This design was run with a modified .lib file in place of the original IHP SG13G2 PDK's. Gate delays, capacitances and power were changed (see the excerpt below), so these are not the results of the original IHP SG13G2. The PDK's .lef, .gds and wire RC files are unchanged.

--- src/rtl/shift_add_pkg.sv ---
// rtl/shift_add_pkg.sv - shared state encoding and sizing helpers for the shift-add sequencer
package shift_add_pkg;

    localparam int WIDTH_DEF = 4;

    // S_ITER exists only in FAST_CHECK_EN builds; S_CHECK only in the default build.
    typedef enum logic [2:0] {
        S_IDLE  = 3'd0,
        S_LOAD  = 3'd1,
        S_CHECK = 3'd2,
        S_ADD   = 3'd3,
        S_SHIFT = 3'd4,
        S_DONE  = 3'd5,
        S_ITER  = 3'd6
    } state_e;

    function automatic int cnt_width(input int width);
        return $clog2(width + 1);
    endfunction

endpackage

--- src/rtl/mul_bit_counter.sv ---
// rtl/mul_bit_counter.sv - loadable down-counter tracking remaining multiplier bits
module mul_bit_counter #(
    parameter int CNT_W = 3
) (
    input  logic             clk,
    input  logic             rst,
    input  logic             load_i,
    input  logic [CNT_W-1:0] load_val_i,
    input  logic             dec_i,
    output logic [CNT_W-1:0] value_o,
    output logic             is_one_o
);

    logic [CNT_W-1:0] cnt_q;
    logic [CNT_W-1:0] cnt_d;

    always_comb begin
        cnt_d = cnt_q;
        if (load_i) begin
            cnt_d = load_val_i;
        end else if (dec_i) begin
            cnt_d = cnt_q - CNT_W'(1);
        end
    end

    always_ff @(posedge clk) begin
        if (rst) begin
            cnt_q <= '0;
        end else begin
            cnt_q <= cnt_d;
        end
    end

    assign value_o  = cnt_q;
    assign is_one_o = (cnt_q == CNT_W'(1));

endmodule

--- src/rtl/shift_add_ctrl.sv ---
// rtl/shift_add_ctrl.sv - shift-add multiplier sequencer; FAST_CHECK_EN merges CHECK into a Mealy ITER state
module shift_add_ctrl
    import shift_add_pkg::*;
#(
    parameter int WIDTH = WIDTH_DEF
) (
    input  logic clk,
    input  logic rst,
    input  logic start,
    input  logic q0,
    output logic ld_regs,
    output logic add_en,
    output logic shift_en,
    output logic busy,
    output logic done
);

    localparam int CNT_W = cnt_width(WIDTH);

`ifdef FAST_CHECK_EN
    localparam state_e DECIDE_STATE = S_ITER;
`else
    localparam state_e DECIDE_STATE = S_CHECK;
`endif

    state_e           state_q;
    state_e           state_d;
    logic             cnt_load;
    logic             dec_req;
    logic             cnt_dec;
    logic             cnt_is_one;
    logic [CNT_W-1:0] cnt_value;

    // Never let a stray decrement wrap the counter past zero.
    assign cnt_dec = dec_req && (cnt_value != '0);

    mul_bit_counter #(.CNT_W(CNT_W)) u_bit_counter (
        .clk        (clk),
        .rst        (rst),
        .load_i     (cnt_load),
        .load_val_i (CNT_W'(WIDTH)),
        .dec_i      (cnt_dec),
        .value_o    (cnt_value),
        .is_one_o   (cnt_is_one)
    );

    always_ff @(posedge clk) begin
        if (rst) begin
            state_q <= S_IDLE;
        end else begin
            state_q <= state_d;
        end
    end

    always_comb begin
        state_d  = state_q;
        ld_regs  = 1'b0;
        add_en   = 1'b0;
        shift_en = 1'b0;
        busy     = 1'b0;
        done     = 1'b0;
        cnt_load = 1'b0;
        dec_req  = 1'b0;
        case (state_q)
            S_IDLE: begin
                if (start) state_d = S_LOAD;
            end
            S_LOAD: begin
                ld_regs  = 1'b1;
                busy     = 1'b1;
                cnt_load = 1'b1;
                state_d  = DECIDE_STATE;
            end
`ifdef FAST_CHECK_EN
            S_ITER: begin
                busy = 1'b1;
                if (q0) begin
                    add_en  = 1'b1;
                    state_d = S_SHIFT;
                end else begin
                    shift_en = 1'b1;
                    dec_req  = 1'b1;
                    state_d  = cnt_is_one ? S_DONE : S_ITER;
                end
            end
`else
            S_CHECK: begin
                busy    = 1'b1;
                state_d = q0 ? S_ADD : S_SHIFT;
            end
`endif
            S_ADD: begin
                busy    = 1'b1;
                add_en  = 1'b1;
                state_d = S_SHIFT;
            end
            S_SHIFT: begin
                busy     = 1'b1;
                shift_en = 1'b1;
                dec_req  = 1'b1;
                state_d  = cnt_is_one ? S_DONE : DECIDE_STATE;
            end
            S_DONE: begin
                done = 1'b1;
                if (start) state_d = S_LOAD;
            end
            default: state_d = S_IDLE;
        endcase
    end

endmodule

--- config.mk ---
export PLATFORM = ihp-sg13g2
export DESIGN_NAME = shift_add_ctrl
export DESIGN_NICKNAME = d
export VERILOG_FILES = /design/src/rtl/shift_add_pkg.sv /design/src/rtl/mul_bit_counter.sv /design/src/rtl/shift_add_ctrl.sv
export SDC_FILE = /design/constraint.sdc
export NUM_CORES = 1
export LEC_CHECK = 0
export BUFFER_PORTS_ARGS = -buffer_cell sg13g2_buf_2
export CORE_AREA = 20 20 83 86
export CTS_BUF_LIST = sg13g2_buf_2 sg13g2_buf_4 sg13g2_buf_8
export CTS_CLUSTER_DIAMETER = 120
export DETAILED_ROUTE_END_ITERATION = 10
export DIE_AREA = 0 0 103 106
export GPL_TIMING_DRIVEN = 1
export LIB_FILES = /design/modified/sg13g2_stdcell_typ_1p20V_25C.lib
export SETUP_SLACK_MARGIN = 0.02
export SLEW_MARGIN = 15
export SYNTH_ARGS = -nofsm -noshare
export SYNTH_HDL_FRONTEND = slang
export SYNTH_SLANG_ARGS = --single-unit
--- constraint.sdc ---
create_clock -name clk -period 1.6 [get_ports clk]
set_input_delay 0.16 -clock clk [delete_from_list [all_inputs] [get_ports clk]]
set_output_delay 0.16 -clock clk [all_outputs]
set_load 0.02 [all_outputs]
--- ihp-sg13g2_excerpts/config.mk ---
# Excerpt of ihp-sg13g2/config.mk
# The design's config.mk overrides what is set with ?=.
export DONT_USE_CELLS += \
sg13g2_lgcp_1 \
sg13g2_sighold \
sg13g2_slgcp_1 \
sg13g2_dfrbp_2
export IO_PLACER_V ?= Metal2
export IO_PLACER_H ?= Metal3
export CORE_MARGIN ?= 17.5
export PLACE_DENSITY ?= 0.65
export MIN_ROUTING_LAYER    ?= Metal2
export MAX_ROUTING_LAYER    ?= Metal5
--- ihp-sg13g2_excerpts/tech.lef ---
# Excerpt of ihp-sg13g2/lef/sg13g2_tech.lef
LAYER Metal1
  TYPE ROUTING ;
  DIRECTION HORIZONTAL ;
  PITCH 0.42 ;
  WIDTH 0.16 ;
END Metal1
LAYER Metal2
  TYPE ROUTING ;
  DIRECTION VERTICAL ;
  PITCH 0.48 ;
  WIDTH 0.20 ;
END Metal2
LAYER Metal3
  TYPE ROUTING ;
  DIRECTION HORIZONTAL ;
  PITCH 0.42 ;
  WIDTH 0.20 ;
END Metal3
LAYER Metal4
  TYPE ROUTING ;
  DIRECTION VERTICAL ;
  PITCH 0.48 ;
  WIDTH 0.20 ;
END Metal4
LAYER Metal5
  TYPE ROUTING ;
  DIRECTION HORIZONTAL ;
  PITCH 0.42 ;
  WIDTH 0.20 ;
END Metal5
# Excerpt of ihp-sg13g2/lef/sg13g2_stdcell.lef
SITE CoreSite
  CLASS CORE ;
  SIZE 0.48 BY 3.78 ;
END CoreSite
--- ihp-sg13g2_excerpts/setRC.tcl ---
# Excerpt of ihp-sg13g2/setRC.tcl
# Resistance in kohm and capacitance in pF, per um of wire. Final timing uses extracted values instead.
set_layer_rc -layer Metal2 -resistance 2.53519E-03 -capacitance 1.69121E-04
set_layer_rc -layer Metal3 -resistance 1.54329E-03 -capacitance 1.82832E-04
set_layer_rc -layer Metal4 -resistance 6.31424E-04 -capacitance 1.66454E-04
set_layer_rc -layer Metal5 -resistance 6.84051E-04 -capacitance 8.57431E-05
set_wire_rc -signal -resistance 2.07259E-03 -capacitance 1.73072E-04
set_wire_rc -clock -resistance 2.48603E-03 -capacitance 1.44812E-04
--- ihp-sg13g2_excerpts/modified/cells.lib ---
/* modified .lib (not the original values) */
/* An excerpt, not the whole library; the values are the modified ones that the flow read. Cells:
   for some kinds of gate, the type with the most total area after synthesis. Some cells of the
   worst setup path after layout are included. Some of that path's arcs have their delay table, with
   only the index points near the path's slews and loads. Further tables are examples, with their
   first few index points only. Everything else is left out. */
/* /design/modified/sg13g2_stdcell_typ_1p20V_25C.lib (modified) */
library (sg13g2_stdcell_typ_1p20V_25C) {
  delay_model : table_lookup;
  capacitive_load_unit (1,pf);
  leakage_power_unit : "1pW";
  time_unit : "1ns";
  voltage_unit : "1V";
  input_threshold_pct_fall : 50;
  input_threshold_pct_rise : 50;
  nom_voltage : 1.2;
  output_threshold_pct_fall : 50;
  output_threshold_pct_rise : 50;
  slew_lower_threshold_pct_fall : 20;
  slew_lower_threshold_pct_rise : 20;
  slew_upper_threshold_pct_fall : 80;
  slew_upper_threshold_pct_rise : 80;
  power_lut_template (POWER_7x7ds1) {
    variable_1 : input_transition_time;
    variable_2 : total_output_net_capacitance;
  }
  lu_table_template (TIMING_DELAY_7x7ds1) {
    variable_1 : input_net_transition;
    variable_2 : total_output_net_capacitance;
  }
  power_lut_template (passive_POWER_7x1ds1) {
    variable_1 : input_transition_time;
  }
  cell (sg13g2_a21oi_1) {
    area : 9.072;
    cell_leakage_power : 56.0937;
    pin (Y) {
      direction : "output";
      function : "!((A1*A2)+B1)";
      timing () {
        related_pin : "A1";
        timing_sense : negative_unate;
        timing_type : combinational;
        cell_rise (TIMING_DELAY_7x7ds1) {
          index_1 ("0.0186, 0.0966, 0.174");
          index_2 ("0.001, 0.0234");
          values ( \
            "0.0619215, 0.235888", \
            "0.0958951, 0.278734", \
            "0.114492, 0.314757" \
          );
        }
      }
    }
    pin (A1) {
      direction : "input";
      capacitance : 0.00226044;
    }
    pin (A2) {
      direction : "input";
      capacitance : 0.00228712;
    }
    pin (B1) {
      direction : "input";
      capacitance : 0.00215872;
    }
  }
  cell (sg13g2_and2_1) {
    area : 9.072;
    cell_leakage_power : 107.336;
    pin (X) {
      direction : "output";
      function : "(A*B)";
      timing () {
        related_pin : "B";
        timing_sense : positive_unate;
        timing_type : combinational;
        cell_rise (TIMING_DELAY_7x7ds1) {
          index_1 ("0.0186, 0.0966");
          index_2 ("0.001, 0.0234");
          values ( \
            "0.0822027, 0.16206", \
            "0.118067, 0.19884" \
          );
        }
      }
      internal_power () {
        related_pin : "B";
        rise_power (POWER_7x7ds1) {
          index_1 ("0.0186, 0.0966");
          index_2 ("0.001, 0.0234, 0.039");
          values ( \
            "0.01184, 0.0124498, 0.0124533", \
            "0.0114664, 0.0120123, 0.0121583" \
          );
        }
      }
    }
    pin (A) {
      direction : "input";
      capacitance : 0.00239001;
    }
    pin (B) {
      direction : "input";
      capacitance : 0.00238395;
    }
  }
  cell (sg13g2_buf_2) {
    area : 9.072;
    pin (X) {
      direction : "output";
      function : "A";
      timing () {
        related_pin : "A";
        timing_sense : positive_unate;
        timing_type : combinational;
        cell_rise (TIMING_DELAY_7x7ds1) {
          index_1 ("0.0186, 0.0966");
          index_2 ("0.001, 0.0468");
          values ( \
            "0.0426119, 0.0959135", \
            "0.0710664, 0.125189" \
          );
        }
      }
    }
    pin (A) {
      direction : "input";
      capacitance : 0.00259307;
    }
  }
  cell (sg13g2_dfrbpq_1) {
    area : 48.9888;
    cell_leakage_power : 398.202;
    pin (Q) {
      direction : "output";
      function : "IQ";
      timing () {
        related_pin : "CLK";
        timing_sense : non_unate;
        timing_type : rising_edge;
        cell_rise (TIMING_DELAY_7x7ds1) {
          index_1 ("0.0186, 0.0966");
          index_2 ("0.0234, 0.039, 0.0648");
          values ( \
            "0.175029, 0.209249, 0.266026", \
            "0.205165, 0.239476, 0.29597" \
          );
        }
      }
    }
    pin (CLK) {
      direction : "input";
      capacitance : 0.00282507;
      internal_power () {
        rise_power (passive_POWER_7x1ds1) {
          index_1 ("0.0186, 0.0966");
          values ( \
            "0.0210994, 0.0203616" \
          );
        }
      }
    }
    pin (D) {
      direction : "input";
      capacitance : 0.00144801;
    }
    pin (RESET_B) {
      direction : "input";
      capacitance : 0.00518839;
    }
    ff (IQ,IQN) {
      clear : "RESET_B'";
      clocked_on : "CLK";
      next_state : "D";
    }
  }
  cell (sg13g2_inv_1) {
    area : 5.4432;
    cell_leakage_power : 52.2927;
    pin (Y) {
      direction : "output";
      function : "!(A)";
      timing () {
        related_pin : "A";
        timing_sense : negative_unate;
        timing_type : combinational;
        cell_rise (TIMING_DELAY_7x7ds1) {
          index_1 ("0.0186, 0.0966");
          index_2 ("0.001, 0.0234");
          values ( \
            "0.0150122, 0.0619747", \
            "0.0290784, 0.0929867" \
          );
        }
      }
    }
    pin (A) {
      direction : "input";
      capacitance : 0.00229396;
    }
  }
  cell (sg13g2_mux2_1) {
    area : 18.144;
    cell_leakage_power : 140.413;
    pin (X) {
      direction : "output";
      function : "(!S*A0)+(S*A1)";
      timing () {
        related_pin : "A0";
        timing_sense : positive_unate;
        timing_type : combinational;
        cell_rise (TIMING_DELAY_7x7ds1) {
          index_1 ("0.0186, 0.0966, 0.174");
          index_2 ("0.001, 0.0234");
          values ( \
            "0.0839835, 0.159055", \
            "0.121735, 0.19716", \
            "0.147425, 0.2238" \
          );
        }
      }
    }
    pin (A0) {
      direction : "input";
      capacitance : 0.00244688;
    }
    pin (A1) {
      direction : "input";
      capacitance : 0.00253846;
    }
    pin (S) {
      direction : "input";
      capacitance : 0.00444427;
    }
  }
  cell (sg13g2_nand3b_1) {
    area : 12.7008;
    cell_leakage_power : 69.9525;
    pin (Y) {
      direction : "output";
      function : "!(!A_N*B*C)";
      timing () {
        related_pin : "A_N";
        timing_sense : positive_unate;
        timing_type : combinational;
        cell_rise (TIMING_DELAY_7x7ds1) {
          index_1 ("0.0186, 0.0966, 0.174");
          index_2 ("0.001, 0.0234, 0.039");
          values ( \
            "0.0521625, 0.113525, 0.15469", \
            "0.0839296, 0.145893, 0.187197", \
            "0.104104, 0.166487, 0.207847" \
          );
        }
      }
    }
    pin (A_N) {
      direction : "input";
      capacitance : 0.00255594;
    }
    pin (B) {
      direction : "input";
      capacitance : 0.00341905;
    }
    pin (C) {
      direction : "input";
      capacitance : 0.00343832;
    }
  }
  cell (sg13g2_nor2_1) {
    area : 7.2576;
    cell_leakage_power : 33.1694;
    pin (Y) {
      direction : "output";
      function : "!(A+B)";
      internal_power () {
        related_pin : "B";
        rise_power (POWER_7x7ds1) {
          index_1 ("0.0186, 0.0966, 0.174");
          index_2 ("0.001, 0.0234, 0.039");
          values ( \
            "0.00388612, 0.00461298, 0.00461735", \
            "0.003741, 0.00417232, 0.00423411", \
            "0.00400908, 0.00413384, 0.00416696" \
          );
        }
      }
    }
    pin (A) {
      direction : "input";
      capacitance : 0.00297987;
    }
    pin (B) {
      direction : "input";
      capacitance : 0.00286068;
    }
  }
  cell (sg13g2_nor2b_2) {
    area : 12.7008;
    pin (Y) {
      direction : "output";
      function : "!(A+!B_N)";
      timing () {
        related_pin : "B_N";
        timing_sense : positive_unate;
        timing_type : combinational;
        cell_rise (TIMING_DELAY_7x7ds1) {
          index_1 ("0.0966, 0.174");
          index_2 ("0.001, 0.0468, 0.078");
          values ( \
            "0.153891, 0.332808, 0.451717", \
            "0.187216, 0.367179, 0.486042" \
          );
        }
      }
    }
    pin (A) {
      direction : "input";
      capacitance : 0.00555822;
    }
    pin (B_N) {
      direction : "input";
      capacitance : 0.00262686;
    }
  }
  cell (sg13g2_o21ai_1) {
    area : 9.072;
    cell_leakage_power : 46.8568;
    pin (Y) {
      direction : "output";
      function : "!((A1+A2)*B1)";
      timing () {
        related_pin : "A1";
        timing_sense : negative_unate;
        timing_type : combinational;
        cell_rise (TIMING_DELAY_7x7ds1) {
          index_1 ("0.0186, 0.0966");
          index_2 ("0.001, 0.0234, 0.039");
          values ( \
            "0.0741941, 0.248226, 0.367392", \
            "0.105837, 0.284196, 0.403676" \
          );
        }
      }
    }
    pin (A1) {
      direction : "input";
      capacitance : 0.00380985;
    }
    pin (A2) {
      direction : "input";
      capacitance : 0.00377488;
    }
    pin (B1) {
      direction : "input";
      capacitance : 0.00362688;
    }
  }
  cell (sg13g2_tiehi) {
    area : 7.2576;
    cell_leakage_power : 44.1302;
    pin (L_HI) {
      direction : "output";
      function : "1";
    }
  }
  cell (sg13g2_xnor2_1) {
    area : 14.5152;
    cell_leakage_power : 99.3312;
    pin (Y) {
      direction : "output";
      function : "!(A^B)";
      timing () {
        related_pin : "A";
        timing_sense : non_unate;
        timing_type : combinational;
        cell_rise (TIMING_DELAY_7x7ds1) {
          index_1 ("0.0186, 0.0966");
          index_2 ("0.001, 0.0234");
          values ( \
            "0.0636434, 0.218106", \
            "0.0958672, 0.255742" \
          );
        }
      }
    }
    pin (A) {
      direction : "input";
      capacitance : 0.00567801;
    }
    pin (B) {
      direction : "input";
      capacitance : 0.00513919;
    }
  }
}
The following results are with the modified .lib, not the original.
After elaboration in Yosys (flattened, before gate mapping)
Index checks and enable logic that the tools add are counted.
{"block": "totals", "out_inout_bits": 5, "inputBits": 4, "reg_bits": 6, "elab_cells": 29}
{"block": "op_classes", "n_eq_ne": 7, "n_reduce_logical": 7, "add_sub_neg": 1, "mux": 11}
{"cell": "3-bit 2-to-1 mux", "count": 5}
{"cell": "3-bit case mux with 5 select lines", "count": 1}
{"cell": "3-bit by 1-bit == test with 1-bit output, second input constant", "count": 2}
{"cell": "3-bit by 2-bit == test with 1-bit output, second input constant", "count": 2}
{"cell": "3-bit == test, second input constant", "count": 2}
{"cell": "1-bit 2-to-1 mux", "count": 5}
{"cell": "2-bit OR reduction", "count": 2}
{"cell": "4-bit OR reduction", "count": 1}
{"cell": "3-bit zero test", "count": 1}
{"cell": "3-bit nonzero test", "count": 1}
{"cell": "3-bit by 1-bit subtractor with 3-bit output, second input constant", "count": 1}
{"cell": "2-bit by 1-bit != test with 1-bit output, second input constant", "count": 1}
{"cell": "2-bit nonzero test", "count": 1}
{"cell": "1-bit logical AND", "count": 1}

Longest topological paths before layout
{"block": "logic_depth", "depth_word": 5, "ltp_mapped": 4, "mapped_depth_nobuf": 4}

By module
From an unflattened synthesis, not the netlist that was laid out.
{"block": "hier_totals", "cells_unflattened": 61, "hier_area_um2": 879.9}
{"mod": "shift_add_ctrl", "seq_area_each_um2": 147.0, "n_inst": 1, "cells_per_inst": 39, "area_each_um2": 547.9}
{"mod": "mul_bit_counter", "seq_area_each_um2": 147.0, "n_inst": 1, "cells_per_inst": 22, "area_each_um2": 332.0}

Worst setup path after synthesis
Ideal clock, no wire load.
{"block": "synth_path", "path_kind": "register to register", "from": "register state_q[1]", "to": "register u_bit_counter.cnt_q[0] (netlist: u_bit_counter.value_o[0])", "stages_incl_launch_ff": 5, "arrival_time_ns": 0.733, "period_less_slack_ns": 0.826, "path_slack_ns": 0.774, "required_time_ns": 1.507, "path_buffers": 0, "setup_ns": 0.093, "cell_sequence": "dfrbpq_1 -> nor2_2 -> and2_2 -> mux2_1 -> and2_1"}
{"block": "synth_via", "elab_chain_len": 3, "word_cells_on_any_way": 6, "cone_classes": "eq/ne (2); mux (2); reduce/logical (2)"}
{"item": "start: declaration", "line": "shift_add_ctrl.sv:26", "text": "state_e state_q;"}
{"item": "start signal: assignment", "line": "shift_add_ctrl.sv:51", "text": "state_q <= state_d;"}
{"item": "3-bit == test"}
{"item": "1-bit 2-to-1 mux"}
{"item": "via shift_en", "line": "shift_add_ctrl.sv:13", "text": "output logic shift_en,"}
{"item": "1-bit logical AND", "line": "shift_add_ctrl.sv:35", "text": "assign cnt_dec = dec_req && (cnt_value != '0);"}
{"item": "end signal: assignment", "line": "mul_bit_counter.sv:30", "text": "cnt_q <= cnt_d;"}
{"item": "end: declaration", "line": "mul_bit_counter.sv:14", "text": "logic [CNT_W-1:0] cnt_q;"}
The timed path passes the listed nets, and every way through them passes these cells.
A chain may end at the register's enable or synchronous reset.

Final worst setup path
{"block": "layout_path", "from": "register state_q[1]", "to": "output add_en"}
{"block": "layout_via", "elab_chain_len": 2}
{"item": "3-bit by 2-bit == test with 1-bit output", "line": "shift_add_ctrl.sv:64", "text": "case (state_q)"}
{"item": "1-bit 2-to-1 mux", "line": "shift_add_ctrl.sv:64"}
{"item": "end: declaration", "line": "shift_add_ctrl.sv:12", "text": "output logic add_en,"}
No other way between the ends.

The excerpt's cells in the synthesized netlist
{"cell_type": "dfrbpq_1", "count": 6, "total_area_um2": 293.9}
{"cell_type": "nor2_1", "count": 7, "total_area_um2": 50.8}
{"cell_type": "and2_1", "count": 4, "total_area_um2": 36.3}
{"cell_type": "mux2_1", "count": 2, "total_area_um2": 36.3}
{"cell_type": "a21oi_1", "count": 3, "total_area_um2": 27.2}
{"cell_type": "inv_1", "count": 4, "total_area_um2": 21.8}
{"cell_type": "xnor2_1", "count": 1, "total_area_um2": 14.5}
{"cell_type": "nand3b_1", "count": 1, "total_area_um2": 12.7}
{"cell_type": "nor2b_2", "count": 1, "total_area_um2": 12.7}
{"cell_type": "o21ai_1", "count": 1, "total_area_um2": 9.1}
{"cell_type": "tiehi", "count": 1, "total_area_um2": 7.3}
{"cell_type": "types not in the excerpt (9)", "count": 11, "total_area_um2": 128.8}
{"cell_type": "all cells", "count": 42, "total_area_um2": 651.3}

Worst setup path after layout, arc by arc
Loads are pin plus wire capacitance. Wire resistance can move a delay away from a plain table lookup.
{"block": "layout_path_start", "path_kind": "register to output", "launch_clk_at_ns": 0.1064}
{"cell_type": "dfrbpq_1", "pins": "CLK -> Q", "edges": "rise -> rise", "input_wire_delay_ns": 0.0000, "in_slew_ns": 0.0278, "fanout": 5, "load_pF": 0.0298, "cell_delay_ns": 0.1924}
{"cell_type": "nor2b_2", "pins": "B_N -> Y", "edges": "rise -> rise", "input_wire_delay_ns": 0.0003, "in_slew_ns": 0.0998, "fanout": 3, "load_pF": 0.0110, "cell_delay_ns": 0.1942}
{"cell_type": "and2_1", "pins": "B -> X", "edges": "rise -> rise", "input_wire_delay_ns": 0.0001, "in_slew_ns": 0.0963, "fanout": 1, "load_pF": 0.0035, "cell_delay_ns": 0.1270}
{"cell_type": "buf_2", "pins": "A -> X", "edges": "rise -> rise", "input_wire_delay_ns": 0.0000, "in_slew_ns": 0.0345, "fanout": 1, "load_pF": 0.0226, "cell_delay_ns": 0.0734}
{"block": "layout_path_end", "arrival_time_ns": 0.6940, "required_time_ns": 1.4400, "path_slack_ns": 0.7460}

The following results are with the modified .lib, not the original.
==> run metrics <==
post-synthesis sequential area ratio between 40% and 50%; wire length per cell a little over 20 µm; diodes inserted 0; share of cells above drive strength 1 between 20 and 30%; Gate power share a little over a tenth; pins over their fanout limit 0; RSZ-0062 raised after global routing false; worst min path class in -> reg; Seq pwr share about three quarters; #FFs+latches synth 6; Die Ht ~110 µm; Sw Pwr roughly 70 µW; total core area 3770 µm²; CP max FO 5; detailed-route DRC error count 0; Critical Path Sink Type output pin; post-synthesis cell type count 20; Die Wd 103 µm; power per cell area approximately 700 nW/µm²; Min Hold Slack around 180 ps; required time of the worst setup path 1440 ps; Iter 0 DRT Violations 27; slew margin rel. slightly above 90%; detailed-route via count roughly 320; post-CTS setup buffer count 0; Crit path arrival time 690 ps; Slew @ Worst Pin just under 200 ps; placed cell area 760 µm²; synthesized area between 600 and 700 µm²; Boundary Pins 9; Worst setup SP type flop; clk slew on worst S/H paths ~30 ps; Post-DRT Antenna Nets 0; CTS Buf Count 3; Std-Cell Rows 16; largest net degree at the start of global routing 8; starting density of the core 17.3%; Buffers on Ports 8; Clock Latency Late Sink about 110 ps; initial antenna violation count 0; CP cell instances nor2b_2, and2_1, buf_2; clock power share a little over an eighth; Ys Warns 1; clk root buf buf_2; Max Freq 1.17 GHz; internal power between 400 and 500 µW; final setup vio count 0; routed wl Metal4 between 15 and 20 µm; fill count 282; final total power around 550 µW; switching fraction of total power between 10% and 20%; Max Root-Sink Buffers 2; grt total ovfl 0; RePlAce Congestion approximately 0.48; tap cells 0; vias in the first global route around 350; CTS sink count 6; CTS Hold Bufs 0; Metal2 Wirelength 593 µm; routed wire length ~1200 µm; vias per cell between 5 and 6; Metal3 Wirelength about 580 µm; mux share of post-synthesis cell area roughly 5.6%; largest family of logic cells by synthesized area simple AND/OR/NAND/NOR gates; fin crit period about 850 ps; simple-gate area share of the yosys netlist between 30% and 40%; Finished Cell Area around 790 µm²; Main synth FF type dfrbpq_1; Max-cap violations 0; first-pass iteration count of the detailed router 4; first-pass GRT wire length between 2000 and 2500 µm; TritonCTS clock tree done; Worst Clk Skew slightly above 2 ps; xor and xnor area share after synthesis approximately 4.5%; setup TNS 0 ps; final setup margin approximately 750 ps; most frequent cells in the layout buf_2 (11), nor2_1 (7), dfrbpq_1 (6), tiehi (6); most common cell after layout, fill and taps aside buf_2; Layout area overhead 20.9%; Tcrit/Tclk final 53.4%; Syn Area/Cell approximately 16 µm²; die area roughly 11000 µm²; compound-cell area share of the yosys netlist under 10%; CP peak stage delay roughly 190 ps; Critical-path top delay cell dfrbpq_1; leakage power 141 nW; Place WS roughly 760 ps; Layout Nets between 60 and 70; Final Hold Vio Count 0; worst setup path class reg -> out; fin. max-slew vios 0; Post-CTS Resized 0; worst vdd ir 0.00157 V; outcome finished clean; HPWL after DPL 976 µm; GRT Overall Usage under 10%; Mapped Cells between 40 and 50; H-tree levels 1
[kinds of logic after synthesis]
group / count (synthesis)
xor+xnor: 2
mux: 2
buf+inv: 4
other cells: 1
compound gates: 5
simple gates: 22
flops: 6
[cells in the mapped netlist (2+ instances only)]
master,count,share of area (%)
nor2_1,7,7.8
nor3_2,2,5.0
inv_1,4,3.3
a21oi_1,3,4.2
nor3_1,2,2.8
and2_1,4,5.6
mux2_1,2,5.6
dfrbpq_1,6,45
[through the flow]
step,util (%),std cells
2_1_floorplan,-,47
3_3_place_gp,20.1,55
3_5_place_dp,20.1,55
4_1_cts,20.9,58
5_1_grt,20.9,58
6_report,20.9,58
[layout make-up]
type | count | area (µm²) | share of cell area, %
multi-input cells | 31 | 328 | 41.7
clock buffers | 3 | 27.2 | 3.46
tie cells | 6 | 43.5 | 5.53
inverters | 4 | 21.8 | 2.76
repair buffers | 8 | 72.6 | 9.22
flip-flops and latches | 6 | 294 | 37.3
[routing by layer]
layer	vias up	part of all wire [%]	GRT usage [%]
Metal1	168	-	-
Metal2	144	50	5.06
Metal5	-	0	0
Metal4	0	1.5	0
Metal3	7	49	2.67
[critical path: cells and delay by family (launching register included)]
family | cells | cell delay, ps
simple gates | 2 | 320
buf+inv | 1 | 70
flops | 1 | 190
[worst paths after layout]
path         slack, ps  cells past startpoint                                    end                                   from
max                750                      3                                 add_en                state_q[1]$_SDFFE_PP0P_
min                180                      2                state_q[0]$_SDFFE_PP0P_                                    rst
max reg2reg        750                      4  u_bit_counter.value_o[0]$_SDFFE_PP0P_                state_q[1]$_SDFFE_PP0P_
min reg2reg        310                      2  u_bit_counter.value_o[2]$_SDFFE_PP0P_  u_bit_counter.value_o[2]$_SDFFE_PP0P_
[sequential cells by signal, summed over array words and instances (netlist names)]
name                   count
u_bit_counter.value_o      3
state_q                    3
[power by group through the flow]
stage | Combinational, mW | Clock [mW] | Sequential, mW
detailed placement | 0.0579 | 0 | 0.421
global route | 0.0633 | 0.0850 | 0.418
finish | 0.0574 | 0.0733 | 0.418
floorplan | 0.0425 | 0 | 0.419
global placement | 0.0572 | 0 | 0.420
CTS | 0.0582 | 0.0758 | 0.417
(Power assumes the default switching activity.)
